<file path="src/rtl/cmac_feeder.sv">
// cmac_feeder: operand sequencer and result collector for one cmac FP16 MAC.
//
// Accepts one dot-product command and streams N operand pairs from the data
// and weight buffers into cmac. Each pair is held until cmac pulses
// cmac_rdy_acc. When cmac raises cmac_conv_valid, the result is written to
// the output buffer and cmac is cleared for the next job.
//
// Ports:
//   clk, rst_n                      clock, asynchronous active-low reset
//   start, data_base, weight_base,  command strobe and fields, latched on an
//   out_addr, op_count              accepted start (ignored while busy)
//   busy, done                      job status / one-cycle completion pulse
//   data_addr/data_rd_en/data_q     data buffer read port (1-cycle latency)
//   weight_addr/weight_rd_en/       weight buffer read port (1-cycle latency)
//   weight_q
//   out_wr_addr/out_wr_data/        output buffer write port
//   out_wr_en
//   cmac_rst, cmac_conv_ready,      cmac control: reset, launch strobe, N-1
//   cmac_op_num
//   cmac_data, cmac_weight          current operand pair
//   cmac_rdy_acc, cmac_conv_valid,  cmac status and final (clamped) sum
//   cmac_result
module cmac_feeder #(
    parameter int ADDR_W = 16
) (
    input  logic              clk,
    input  logic              rst_n,
    input  logic              start,
    input  logic [ADDR_W-1:0] data_base,
    input  logic [ADDR_W-1:0] weight_base,
    input  logic [ADDR_W-1:0] out_addr,
    input  logic [31:0]       op_count,
    output logic              busy,
    output logic              done,
    output logic [ADDR_W-1:0] data_addr,
    output logic              data_rd_en,
    input  logic [15:0]       data_q,
    output logic [ADDR_W-1:0] weight_addr,
    output logic              weight_rd_en,
    input  logic [15:0]       weight_q,
    output logic [ADDR_W-1:0] out_wr_addr,
    output logic [15:0]       out_wr_data,
    output logic              out_wr_en,
    output logic              cmac_rst,
    output logic              cmac_conv_ready,
    output logic [31:0]       cmac_op_num,
    output logic [15:0]       cmac_data,
    output logic [15:0]       cmac_weight,
    input  logic              cmac_rdy_acc,
    input  logic              cmac_conv_valid,
    input  logic [15:0]       cmac_result
);

    typedef enum logic [3:0] {
        IDLE, CLEAR, PRE0, PRE1, LAUNCH, RUN, WAITV, WRITE, DONE
    } state_t;

    state_t            state_q;
    logic [ADDR_W-1:0] data_base_q, weight_base_q, out_addr_q;
    logic [31:0]       n_q;
    logic [31:0]       k_q;
    logic [15:0]       shadow_data_q, shadow_weight_q;
    logic              rd_pend_q;
    logic              busy_q, done_q, out_wr_en_q, cmac_rst_q, conv_ready_q;
    logic [ADDR_W-1:0] out_wr_addr_q;
    logic [15:0]       out_wr_data_q, op_data_q, op_weight_q;
    logic [31:0]       op_num_q;

    // Read issue is combinational on cmac_rdy_acc: issuing in the same cycle
    // as the advance lets the reply reach the shadow registers before the
    // earliest possible next cmac_rdy_acc (pulses are >= 2 cycles apart).
    logic              rd_issue;
    logic [ADDR_W-1:0] rd_off;

    // NOTE: every always_comb output gets a default first so no latch is inferred.
    always_comb begin
        rd_issue = 1'b0;
        rd_off   = '0;
        unique case (state_q)
            PRE0: rd_issue = 1'b1;
            PRE1: begin
                rd_issue = (n_q >= 32'd2);
                rd_off   = ADDR_W'(1);
            end
            RUN: begin
                // 33-bit compare so k+2 cannot wrap for huge N.
                rd_issue = cmac_rdy_acc && (({1'b0, k_q} + 33'd2) < {1'b0, n_q});
                rd_off   = k_q[ADDR_W-1:0] + ADDR_W'(2);
            end
            default: ;
        endcase
    end

    // Addresses are forced to zero when no read is issued; wrap is silent.
    assign data_rd_en   = rd_issue;
    assign weight_rd_en = rd_issue;
    assign data_addr    = rd_issue ? data_base_q + rd_off : '0;
    assign weight_addr  = rd_issue ? weight_base_q + rd_off : '0;

    // NOTE: sequential state uses non-blocking assignments only, so every
    // right-hand side below sees the value from before this clock edge.
    always_ff @(posedge clk or negedge rst_n) begin
        if (!rst_n) begin
            state_q         <= IDLE;
            data_base_q     <= '0;
            weight_base_q   <= '0;
            out_addr_q      <= '0;
            n_q             <= '0;
            k_q             <= '0;
            shadow_data_q   <= '0;
            shadow_weight_q <= '0;
            rd_pend_q       <= 1'b0;
            busy_q          <= 1'b0;
            done_q          <= 1'b0;
            out_wr_en_q     <= 1'b0;
            out_wr_addr_q   <= '0;
            out_wr_data_q   <= '0;
            cmac_rst_q      <= 1'b1;   // hold cmac in reset alongside us
            conv_ready_q    <= 1'b0;
            op_num_q        <= '0;
            op_data_q       <= '0;
            op_weight_q     <= '0;
        end else begin
            // Single-cycle strobes default low each cycle.
            done_q       <= 1'b0;
            out_wr_en_q  <= 1'b0;
            cmac_rst_q   <= 1'b0;
            conv_ready_q <= 1'b0;

            // A reply always lands one cycle after its read; PRE1 consumes
            // the index-0 reply directly, every other reply goes to shadow.
            rd_pend_q <= rd_issue;
            if (rd_pend_q && state_q != PRE1) begin
                shadow_data_q   <= data_q;
                shadow_weight_q <= weight_q;
            end

            unique case (state_q)
                IDLE: begin
                    if (start) begin
                        data_base_q   <= data_base;
                        weight_base_q <= weight_base;
                        out_addr_q    <= out_addr;
                        n_q           <= op_count;
                        k_q           <= '0;
                        busy_q        <= 1'b1;
                        if (op_count == 32'd0) begin
                            // Empty dot product: write zero without touching cmac.
                            state_q       <= WRITE;
                            out_wr_en_q   <= 1'b1;
                            out_wr_addr_q <= out_addr;
                            out_wr_data_q <= 16'h0000;
                        end else begin
                            state_q    <= CLEAR;
                            cmac_rst_q <= 1'b1;
                        end
                    end
                end
                CLEAR: state_q <= PRE0;
                PRE0:  state_q <= PRE1;
                PRE1: begin
                    op_data_q    <= data_q;
                    op_weight_q  <= weight_q;
                    conv_ready_q <= 1'b1;
                    op_num_q     <= n_q - 32'd1;
                    state_q      <= LAUNCH;
                end
                LAUNCH: state_q <= RUN;
                RUN: begin
                    if (cmac_rdy_acc) begin
                        if (k_q != n_q - 32'd1) begin
                            op_data_q   <= shadow_data_q;
                            op_weight_q <= shadow_weight_q;
                            k_q         <= k_q + 32'd1;
                        end else begin
                            state_q <= WAITV;
                        end
                    end
                end
                WAITV: begin
                    if (cmac_conv_valid) begin
                        state_q       <= WRITE;
                        out_wr_en_q   <= 1'b1;
                        out_wr_addr_q <= out_addr_q;
                        out_wr_data_q <= cmac_result;
                    end
                end
                WRITE: begin
                    state_q    <= DONE;
                    done_q     <= 1'b1;
                    cmac_rst_q <= 1'b1;   // pull cmac out of its finish state
                end
                DONE: begin
                    state_q <= IDLE;
                    busy_q  <= 1'b0;
                end
                default: state_q <= IDLE;
            endcase
        end
    end

    assign busy            = busy_q;
    assign done            = done_q;
    assign out_wr_en       = out_wr_en_q;
    assign out_wr_addr     = out_wr_addr_q;
    assign out_wr_data     = out_wr_data_q;
    assign cmac_rst        = cmac_rst_q;
    assign cmac_conv_ready = conv_ready_q;
    assign cmac_op_num     = op_num_q;
    assign cmac_data       = op_data_q;
    assign cmac_weight     = op_weight_q;

endmodule

</file>
<file path="config.mk">
export PLATFORM = asap7
export DESIGN_NAME = cmac_feeder
export DESIGN_NICKNAME = d
export VERILOG_FILES = /design/src/rtl/cmac_feeder.sv
export SDC_FILE = /design/constraint.sdc
export NUM_CORES = 1
export LEC_CHECK = 0
export BUFFER_PORTS_ARGS = -buffer_cell BUFx2_ASAP7_75t_R
export CAP_MARGIN = 20
export CELL_PAD_IN_SITES_DETAIL_PLACEMENT = 0
export CELL_PAD_IN_SITES_GLOBAL_PLACEMENT = 1
export CORE_MARGIN = 1
export CORE_UTILIZATION = 51
export CORNER = TC
export DETAILED_ROUTE_END_ITERATION = 8
export PLACE_DENSITY_LB_ADDON = 0.08
export SETUP_SLACK_MARGIN = 10.0
export SLEW_MARGIN = 20
export SYNTH_ARGS = -nofsm -noshare
export SYNTH_HDL_FRONTEND = slang
export SYNTH_SLANG_ARGS = --single-unit
export TNS_END_PERCENT = 5
</file>
<file path="constraint.sdc">
# times in ps, capacitances in fF
create_clock -name clk -period 1525 [get_ports clk]
set_input_delay 305 -clock clk [delete_from_list [all_inputs] [get_ports clk]]
set_output_delay 305 -clock clk [all_outputs]
set_load 5 [all_outputs]
</file>
# After elaboration in Yosys (flattened, before gate mapping)
# Index checks and enable logic that the tools add are counted.
# totals
reg_bits	250
output_inout_bits	135
word_cells	96
# op_classes
n_addsub	6
order_cmp	2
n_eq_ne	16
muxes	39
reduce_logical	14
# op_table
op	n
two-way mux 16 bit	12
one-hot mux 16 bit (2 select lines)	5
two-way mux 32 bit	3
one-hot mux 32 bit (2 select lines)	1
adder 32 x 2 -> 33 bit (second input constant)	1
< comparator 33 x 32 -> 1 bit	1
adder 16 bit	2
adder 32 x 1 -> 32 bit (second input constant)	1
>= comparator 32 x 2 -> 1 bit (second input constant)	1
logical NOT 32 bit	1
inequality test 32 bit	1
one-hot mux 4 bit (8 select lines)	1
subtractor 32 x 1 -> 32 bit (second input constant)	1
adder 16 x 2 -> 16 bit (second input constant)	1
equality test 4 x 3 -> 1 bit (second input constant)	4
two-way mux 4 bit	4
inequality test 2 bit (second input constant)	6
AND reduction 4 bit	3
equality test 4 x 2 -> 1 bit (second input constant)	2
two-way mux 1 bit	8
nonzero test 2 bit	4
one-hot mux 1 bit (2 select lines)	3
equality test 4 x 1 -> 1 bit (second input constant)	1
equality test 4 bit (second input constant)	1
7 further kinds	9

# Logic depth before layout (Yosys ltp)
# Gate-level depths: netlist of the first run.
# logic_depth
ltp_word	5
mapped_depth	17

# Least setup slack after synthesis of the first run
# Ideal clock, no wire load.
# synth_timing
path_kind	register to output
start	register k_q[4]
end	output port data_addr[8]
t_arrival_ps	577.1
t_required_ps	1220.0
slack_ps	642.9
path_stages_with_launch	17
cell_sequence	DFFASRHQNx1 > BUFx6f > OR5x1 > BUFx3 > OR3x1 > OR3x1 > OR5x1 > BUFx6f > XNOR2x1 > MAJx2 > MAJx2 > OR4x1 > AO221x1 > AO211x2 > NAND2x2 > BUFx6f > OA21x2
# synth_via
elab_chain_len	5
word_cells_on_any_way	8
# synth_lines
item	line	source
start, declared	61	logic [31:0] k_q;
start signal, assigned	174	k_q <= k_q + 32'd1;
adder 32 x 2 -> 33 bit	87	rd_issue = cmac_rdy_acc && (({1'b0, k_q} + 33'd2) < {1'b0, n_q});
< comparator 33 x 32 -> 1 bit	87	
logical AND 1 bit	87	
one-hot mux 1 bit (3 select lines)	79	unique case (state_q)
named net data_rd_en	36	output logic data_rd_en,
two-way mux 16 bit	97	assign data_addr = rd_issue ? data_base_q + rd_off : '0;
end, declared	35	output logic [ADDR_W-1:0] data_addr,
# The timed path passes the listed nets, and every way through them passes these cells.

# Worst setup path in the final report of the first run
# layout_timing
start	register k_q[1]
end	output port data_addr[0]
# layout_via
elab_chain_len	5
# layout_lines
item	line
adder 32 x 2 -> 33 bit	87
< comparator 33 x 32 -> 1 bit	87
logical AND 1 bit	87
one-hot mux 1 bit (3 select lines)	79
two-way mux 16 bit	97
# No other way between the ends.

==> flow_summary.yaml, run 1 <==
sta:
  clock_skew_ps: 10.69
  slew-limit-headroom_pct: 14.19
  setup_viol: 0
  finalWorstSetupSlack_ps: 378.9
  rsz0062_at_grt: "no"
  drv_slew: 0
  fin_setup_tns_ps: 0
  holdWs_ps: 56.85
  hold_violations: 0
  clock.fmax_mhz: 872.5
  worst_pin_slew_ps: 274.6
  fin_crit_sh_pct: 75.15
  min_period_ps: 1146
floorplanning:
  rows: 79
  die-area_sq_um: 559.3
  coreArea_sq_um: 460.7
  die_y_um: 23.65
  io-pin-count: 268
  start_util_pct: 51.88
  die_x_um: 23.65
pwr:
  power_switching_uw: 503.5
  comb_power_share_pct: 52.7
  p_sw_share_pct: 43.65
  irDropWorstVdd_mv: 2.214
  power_leakage_nw: 193.2
  power_frac_clock_pct: 13.3
  p_int_uw: 649.8
  p_seq_share_pct: 34.0
  cellPowerDensity_nw_per_um2: 4232
status:
  status: "complete, no violations"
clock_tree:
  cts_root_buffer: "BUFx8"
  clk_path_buf_depth: 3
  ctsResizeCount: 0
  clk_latency_ps: 89
  numCtsBuffers: 16
  cts_setup_buffers: 0
  cts_tree: "built"
  path_clk_slew_ps: 16
  cts_hold_buf: 0
  cts.htree.levels: 1
  clock_sinks: 250
drt:
  viasPerCell: 7.524
  drt_pass1_iterations: 4
  vias: 17460
  ant_nets: 0
  wire_per_inst_um: 2.391
  wl_mm: 5.550
  remaining_drc_errors: 0
  drt_iter0_markers: 394
logic_synthesis:
  async_reset_ff_share_pct: 100.0
  synth_cell_types: 43
  synthCells: 1729
  avgSynthCellArea_sq_um: 0.1383
  yosys_register_bits: 250
  syn_area_sq_um: 239.0
  ys_seq_area_share_pct: 39.65
  synthFlopType: "DFFASRHQNx1"
  synth_warnings: 1
finish:
  fin_nets: 2289
  drive_above_1_share_pct: 30.88
  stdcell_area_sq_um: 272.5
  fin_cells: 2321
  synthToLayoutAreaGrowth_pct: 14.02
  final_cell_mix: "BUFx2 (268), DFFASRHQNx1 (250), TIEHIx1 (250)"
  mostFrequentLayoutCell: "BUFx2"
  n_antenna_cell: 0
place:
  place_area_sq_um: 266.1
  detailed_place_hpwl_mm: 4.113
  port_buffers: 267
  post-place-ws_ps: 475.5
  dp_cells: 2294
  globalplace.congestion: 0.5827
worst_hold_path:
  hold_class: "register to register"
global_routing:
  grt_pass1_vias: 15750
  grt_use_total_pct: 11.69
  grt_pass1_wl_mm: 8.564
  overflow: 0
  grt_max_degree: 111
worst_setup_path:
  cp-end-kind: "output pin"
  critPathLaunchType: "register"
  cp_data_arrival_time_ps: 841
  crit_type: "register to output pin"
  crit_required_ps: 1220
  cp_max_fo: 32
job:
  cap_viol_max_count: 0
==> logic make-up after synthesis <==
group                    synth area share, %
other                                0.01830
XOR/XNOR                               8.527
AO/OA/AOI/OAI                          22.25
buffers and inverters                  7.045
AND/OR/NAND/NOR                        21.02
adder cells (fa/ha/maj)                1.488
flip-flops                             39.65
==> critical path, cell delays in order, from the launching register on <==
cell and delay, ps:
DFFASRHQNx1 108, OR5x1 109, OR3x1 60, OR3x1 46, OR5x1 79, XNOR2x1 38
MAJx2 34, MAJx2 27, OR4x1 35, AO221x1 36, AO211x2 35, NAND2x2 57
AND3x4 45, BUFx2 28
==> layer usage <==
| metal | wire (um) | global-route usage, % |
|---|---|---|
| M2 | 2092 | 28.15 |
| M3 | 2702 | 23.78 |
| M4 | 588 | 3.256 |
| M5 | 166 | 2.078 |
| M6 | 0 | 0 |
| M7 | 0 | 0 |
==> cells in the mapped netlist (all sizes together), types with 18 or more instances <==
library cell  number  share of area [%]
DFFASRHQN        250                 40
AO21             194                7.1
INV              173                3.2
NOR2             171                6.3
BUF              122                3.9
XNOR2            109                7.3
NAND2             99                3.6
AOI21             79                3.9
AND2              64                2.3
AND3              58                2.2
OA211             58                2.8
OR3               58                2.1
OA21              36                1.5
OAI21             31                1.5
OR2               28                1.0
AND4              26                1.1
MAJ               24                1.3
OR4               21               0.90
XOR2              18                1.2
==> sequential cells by signal, indices dropped and copies added (netlist names) <==
signal           cells
busy                 1
cmac_conv_ready      1
cmac_data           16
cmac_op_num         32
cmac_rst             1
cmac_weight         16
data_base_q         16
done                 1
k_q                 32
n_q                 32
out_addr_q          16
out_wr_addr         16
out_wr_data         16
out_wr_en            1
rd_pend_q            1
shadow_data_q       16
shadow_weight_q     16
state_q              4
weight_base_q       16
==> power by group through the flow <==
stage	Sequential, mW	Combinational (mW)	Clock (mW)
final	0.392	0.608	0.153
after global routing	0.399	0.637	0.161
after CTS	0.392	0.611	0.155
after detailed placement	0.396	0.609	0
after global placement	0.395	0.605	0
after floorplan	0.356	0.548	0
==> layout make-up <==
class / instances / area [sq um]
fillers: 2621 / 188.2
multi-input cells: 1183 / 127.4
clock inverters: 4 / 0.5978
clock buffers: 23 / 5.890
repair buffers: 280 / 20.79
tie cells: 250 / 10.94
well taps: 158 / 4.607
inverters: 173 / 7.567
flip-flops and latches: 250 / 94.77
==> per-stage QoR <==
| stage | power (mW) | util (%) |
|---|---|---|
| after global placement | 0.9995 | 57.75 |
| after CTS | 1.158 | 59.16 |
| after global routing | 1.197 | 59.16 |
| after detailed placement | 1.005 | 57.75 |
| after floorplan | 0.9041 | - |
| final | 1.153 | 59.16 |
==> path summary, 6_finish.rpt <==
check,startpoint,endpoint,slack [ps],depth (start not counted)
max in group asynchronous,rst_n,cmac_data[10]$_DFFE_PN0P_,1054,2
setup reg to reg,n_q[1]$_DFFE_PN0P_,k_q[8]$_DFFE_PN0P_,770,13
setup / recovery,k_q[1]$_DFFE_PN0P_,data_addr[0],379,13
hold reg to reg,cmac_weight[11]$_DFFE_PN0P_,cmac_weight[11]$_DFFE_PN0P_,57,1
hold / removal,cmac_weight[11]$_DFFE_PN0P_,cmac_weight[11]$_DFFE_PN0P_,57,1
min in group asynchronous,rst_n,out_wr_data[14]$_DFFE_PN0P_,219,1
Note: power is estimated with default switching activity, not from simulation.
==> run 2: changes to the inputs <==
--- a/config.mk
+++ b/config.mk
@@ -10,7 +10,7 @@
 export CELL_PAD_IN_SITES_DETAIL_PLACEMENT = 0
 export CELL_PAD_IN_SITES_GLOBAL_PLACEMENT = 1
 export CORE_MARGIN = 1
-export CORE_UTILIZATION = 51
+export CORE_UTILIZATION = 47
 export CORNER = TC
 export DETAILED_ROUTE_END_ITERATION = 8
 export PLACE_DENSITY_LB_ADDON = 0.08
==> constraint.sdc (replaced) <==
# times in ps, capacitances in fF
create_clock -name clk -period 1113 [get_ports clk]
set_input_delay 222.6 -clock clk [delete_from_list [all_inputs] [get_ports clk]]
set_output_delay 222.6 -clock clk [all_outputs]
set_load 5 [all_outputs]
==> run 2 against run 1 <==
First-iteration DRC count shrank 7.1%; die area rose by 7.8%; cell area rose by 0.68%; core utilization fell by 4.8 points; non-clock buffer count grew 4; routed wire length up 0.67%; combinational power up 38%; sequential share of layout area fell by 0.23 points; via count barely moved; critical path depth up 1; sequential power is 37% higher; critical endpoint is now weight_addr[0]; largest cell class unchanged.
==> flow_summary.yaml, run 2 (synthesis results as in run 1) <==
floorplanning:
  start_util_pct: 47.37
  die-area_sq_um: 602.8
  io-pin-count: 268
  die_x_um: 24.55
  die_y_um: 24.55
  coreArea_sq_um: 504.6
  rows: 83
place:
  globalplace.congestion: 0.5639
  post-place-ws_ps: 166.6
  detailed_place_hpwl_mm: 4.100
  port_buffers: 267
pwr:
  cellPowerDensity_nw_per_um2: 5777
  power_frac_clock_pct: 13.3
  power_leakage_nw: 196.9
  p_seq_share_pct: 33.8
  comb_power_share_pct: 52.9
  power_switching_uw: 693.0
  p_int_uw: 892.0
  irDropWorstVdd_mv: 2.390
  p_sw_share_pct: 43.72
drt:
  wl_mm: 5.587
  wire_per_inst_um: 2.394
  viasPerCell: 7.478
  remaining_drc_errors: 0
  ant_nets: 0
  drt_pass1_iterations: 4
  vias: 17450
  drt_iter0_markers: 366
sta:
  clock.fmax_mhz: 963.7
  fin_setup_tns_ps: 0
  fin_crit_sh_pct: 93.23
  rsz0062_at_grt: "no"
  setup_viol: 0
  slew-limit-headroom_pct: 29.64
  holdWs_ps: 57.02
  worst_pin_slew_ps: 225.2
  clock_skew_ps: 9.416
  drv_slew: 0
  finalWorstSetupSlack_ps: 75.37
  hold_violations: 0
  min_period_ps: 1038
clock_tree:
  cts.htree.levels: 1
  ctsResizeCount: 0
  cts_tree: "built"
  numCtsBuffers: 16
  clk_latency_ps: 89
  cts_root_buffer: "BUFx8"
  cts_setup_buffers: 0
  clock_sinks: 250
  path_clk_slew_ps: 16
  cts_hold_buf: 0
  clk_path_buf_depth: 3
worst_setup_path:
  cp_max_fo: 32
  cpLargestDelayFamily: "simple AND/OR/NAND/NOR gates"
  crit_type: "register to output pin"
  cp-end-kind: "output pin"
  crit_buf_inv: 2
  path_cells: "OR5x1 > BUFx3 > OR3x1 > OR3x1 > OR5x1 > XNOR2x1 > MAJx2 > MAJx2 > OR4x1 > AO221x1 > AO211x2 > NAND2x2 > AND3x4 > BUFx2"
  slowest_delay_ps: 109
  critPathLaunchType: "register"
  crit_required_ps: 890
  cp_data_arrival_time_ps: 815
  crit_start: "k_q[1]$_DFFE_PN0P_"
  r2r_setup_slack_ps: 308
  r2r-start: "n_q[1]$_DFFE_PN0P_"
  worstSetupPathDepth: 14
  cp-endpoint: "weight_addr[0]"
  cpMaxStageDelayCell: "DFFASRHQNx1"
  worst_r2r_path_depth: 13
  reg2reg_to: "k_q[29]$_DFFE_PN0P_"
finish:
  drive_above_1_share_pct: 31.04
  mostFrequentLayoutCell: "BUFx2"
  fin_nets: 2293
  synthToLayoutAreaGrowth_pct: 14.79
  final_cell_mix: "BUFx2 (267), DFFASRHQNx1 (250), TIEHIx1 (250)"
  n_antenna_cell: 0
job:
  cap_viol_max_count: 0
worst_hold_path:
  hold_class: "register to register"
global_routing:
  grt_max_degree: 162
  grt_pass1_wl_mm: 8.582
  overflow: 0
  grt_use_total_pct: 10.82
  grt_pass1_vias: 15530
status:
  status: "complete, no violations"
[run 2: changes by cell type in the layout (fill, tap and decap cells not counted), sizes merged]
cell,delta
BUF,+2
INV,+3
[run 2: layer usage]
metal  track usage [%]  up-vias  routed length [um]
M2               26.52     9906                2249
M1                   -     6459                   -
M4               3.287      142                 542
M6                   0        0                   0
M3               21.14      947                2620
M5               2.215        0                 175
M7                   0        -                   0
[run 2: through the flow]
stage / util [%] / instances / power (mW) / cell area [sq um]
floorplan: - / 1978 / 1.239 / 249.9
global placement: 52.82 / 2303 / 1.371 / 266.6
detailed placement: 52.82 / 2303 / 1.376 / 266.6
CTS: 54.12 / 2331 / 1.587 / 273.1
global route: 54.38 / 2334 / 1.644 / 274.4
finish: 54.38 / 2334 / 1.585 / 274.4
[run 2: how the worst min path moves through the flow]
stage,startpoint,endpoint,slack [ps],cells past startpoint
finish,cmac_weight[12]$_DFFE_PN0P_,cmac_weight[12]$_DFFE_PN0P_,57,1
floorplan,cmac_data[0]$_DFFE_PN0P_,cmac_data[0]$_DFFE_PN0P_,56,1
CTS,cmac_weight[13]$_DFFE_PN0P_,cmac_weight[13]$_DFFE_PN0P_,58,1
global placement,cmac_weight[1]$_DFFE_PN0P_,cmac_weight[1]$_DFFE_PN0P_,58,1
detailed placement,out_wr_addr[13]$_DFFE_PN0P_,out_wr_addr[13]$_DFFE_PN0P_,58,1
global route,cmac_data[3]$_DFFE_PN0P_,cmac_data[3]$_DFFE_PN0P_,58,1
[run 2: power groups by stage]
stage | clock [mW] | combinational (mW) | sequential, mW
after floorplan | 0 | 0.750 | 0.488
after global placement | 0 | 0.831 | 0.540
after detailed placement | 0 | 0.835 | 0.541
after CTS | 0.213 | 0.837 | 0.536
after global routing | 0.221 | 0.877 | 0.546
final | 0.210 | 0.838 | 0.536
[run 2: area by class of cell]
cell class / count / area (sq um)
Inverter: 173 / 7.567
Sequential cell: 250 / 94.77
Tap cell: 166 / 4.841
Fill cell: 2783 / 230.2
Clock inverter: 7 / 0.9185
Timing Repair Buffer: 284 / 22.37
Multi-Input combinational cell: 1183 / 127.4
Tie cell: 250 / 10.94
Clock buffer: 21 / 5.613
[run 2: worst register-to-register path, stage by stage, from the launching register on]
cell	delay (ps)
DFFASRHQNx1	99
AND4x1	113
AND3x1	53
XNOR2x2	43
XNOR2x2	30
AND5x1	44
AND4x1	31
AND5x1	40
AND5x1	47
AOI21x1	30
OAI21x1	78
BUFx3	71
NOR3x1	66
AO32x1	51
==> run 3: changes to the inputs <==
--- a/config.mk
+++ b/config.mk
@@ -13,6 +13,7 @@
 export CORE_UTILIZATION = 47
 export CORNER = TC
 export DETAILED_ROUTE_END_ITERATION = 8
+export GPL_TIMING_DRIVEN = 0
 export PLACE_DENSITY_LB_ADDON = 0.08
 export SETUP_SLACK_MARGIN = 10.0
 export SLEW_MARGIN = 20
==> run 3 against run 2 <==
Die area is the same; sequential share of layout area shrank 0.92 points; routed wire length up 6.7%; setup slack gained 73 ps; hold slack improved by 0.22 ps; register-to-register slack better by 130 ps; via count grew 3.2%; global-route usage grew 0.89 points; cell area up 2.7%; count of clock-buffer cells in the layout up 1; critical endpoint is now data_addr[11].
==> flow_summary.yaml, run 3 (synthesis results as in run 1) <==
sta:
  fin_setup_tns_ps: 0
  clock.fmax_mhz: 1037
  drv_slew: 0
  slew-limit-headroom_pct: 34.60
  clock_skew_ps: 8.385
  fin_crit_sh_pct: 86.68
  setup_viol: 0
  hold_violations: 0
  finalWorstSetupSlack_ps: 148.3
  worst_pin_slew_ps: 209.3
  rsz0062_at_grt: "no"
  min_period_ps: 964.7
global_routing:
  grt_pass1_vias: 16290
  busiest_layer: "M2"
  grt_pass1_wl_mm: 9.126
  grt_use_total_pct: 11.71
  use_m3_pct: 23.43
  grtUsagem4_pct: 3.535
  use_m2_pct: 28.17
  grt_max_degree: 71
  overflow: 0
finish:
  fin_nets: 2402
  fillerInstances: 2775
  drive_above_1_share_pct: 34.26
  final_cell_mix: "BUFx2 (380), DFFASRHQNx1 (250), TIEHIx1 (250)"
  synthToLayoutAreaGrowth_pct: 17.92
  n_antenna_cell: 0
  stdcell_area_sq_um: 281.9
  multi_input_area_sq_um: 127.4
  seqCellArea_sq_um: 94.77
  mostFrequentLayoutCell: "BUFx2"
drt:
  ant_nets: 0
  drt_iter0_markers: 414
  wire_per_inst_um: 2.443
  wl_m3_mm: 2.866
  drt_pass1_iterations: 4
  viasPerCell: 7.382
  drt-m2-wl_mm: 2.333
  remaining_drc_errors: 0
  wl_mm: 5.961
  vias: 18010
  route.m4.wl_um: 592
place:
  detailed_place_hpwl_mm: 4.685
  place_area_sq_um: 275.6
  post-place-ws_ps: 240.3
  port_buffers: 267
  globalplace.congestion: 0.5788
clock_tree:
  ctsResizeCount: 0
  cts_setup_buffers: 0
  cts_hold_buf: 0
  numCtsBuffers: 17
  clk_path_buf_depth: 3
  path_clk_slew_ps: 16
  clk_latency_ps: 88
  cts_tree: "built"
  clock_sinks: 250
  cts.htree.levels: 1
  cts_root_buffer: "BUFx8"
floorplanning:
  rows: 83
  die-area_sq_um: 602.8
  start_util_pct: 47.37
  die_y_um: 24.55
  io-pin-count: 268
  coreArea_sq_um: 504.6
  die_x_um: 24.55
pwr:
  comb_power_share_pct: 56.8
  p_total_mw: 1.631
  p_seq_share_pct: 30.4
  p_int_uw: 918.9
  irDropWorstVdd_mv: 2.190
  power_switching_uw: 711.4
  cellPowerDensity_nw_per_um2: 5785
  p_sw_share_pct: 43.63
  power_leakage_nw: 206.8
  power_frac_clock_pct: 12.8
worst_setup_path:
  cp_max_fo: 10
  crit_type: "register to output pin"
  critPathLaunchType: "register"
  crit_required_ps: 890
  cp_data_arrival_time_ps: 742
  worst_r2r_path_depth: 14
  cp-end-kind: "output pin"
worst_hold_path:
  hold_depth: 1
  hold_class: "register to register"
job:
  cap_viol_max_count: 0
status:
  status: "complete, no violations"
==> run 3: cell count changes in the layout (fill, tap and decap cells not counted), sizes merged <==
cell / delta
BUF: +109
CKINVDC: -1
INV: -2
==> run 3: area by class of cell <==
type,instances,area share [%]
buffer,122,3.290
clock buffer,22,2.017
clock inverter,4,0.1914
inverter,173,2.685
multi-input combinational,1183,45.19
sequential,250,33.62
tap,166,1.717
tie,250,3.879
timing repair buffer,270,7.407
==> run 3: critical path: stages, from the launching register on <==
cell	delay, ps
DFFASRHQNx1	81
OR5x1	53
BUFx3	28
OR3x1	49
OR3x1	48
OR5x1	54
BUFx6f	25
XNOR2x1	26
MAJx2	33
MAJx2	28
OR4x1	37
AO221x1	39
AO211x2	38
NAND2x2	24
BUFx3	31
AND2x2	25
BUFx2	27
==> run 3: path summary, 6_finish.rpt <==
check                                             endpoint  slack, ps                  startpoint
max in group asynchronous       out_wr_data[4]$_DFFE_PN0P_        749                       rst_n
worst min register to register  cmac_weight[6]$_DFFE_PN0P_         57  cmac_weight[6]$_DFFE_PN0P_
worst max-delay path                         data_addr[11]        148          k_q[1]$_DFFE_PN0P_
worst max register to register          k_q[3]$_DFFE_PN0P_        437          n_q[7]$_DFFE_PN0P_
worst min-delay path            cmac_weight[6]$_DFFE_PN0P_         57  cmac_weight[6]$_DFFE_PN0P_
min in group asynchronous         cmac_data[0]$_DFFE_PN0P_        136                       rst_n
==> run 3: power groups by stage <==
stage               Clock (mW)  Sequential, mW  Combinational, mW
finish                   0.208           0.496              0.926
global route             0.219           0.504              0.966
global placement             0           0.503              0.917
detailed placement           0           0.502              0.925
floorplan                    0           0.488              0.750
CTS                      0.212           0.497              0.927
==> run 3: through the flow <==
| step | util (%) | hold slack (ps) | std cells |
|---|---|---|---|
| 2_1_floorplan | - | 56.03 | 1978 |
| 3_3_place_gp | 54.34 | 57.83 | 2411 |
| 3_5_place_dp | 54.62 | 57.79 | 2414 |
| 4_1_cts | 55.86 | 57.86 | 2440 |
| 5_1_grt | 55.86 | 58.45 | 2440 |
| 6_report | 55.86 | 57.24 | 2440 |
==> run 3: metal layers <==
layer | part of all wire, % | up-vias
M7 | 0 | -
M1 | - | 6674
M5 | 2.8 | 4
M3 | 48 | 1069
M2 | 39 | 10110
M6 | 0 | 0
M4 | 9.9 | 155
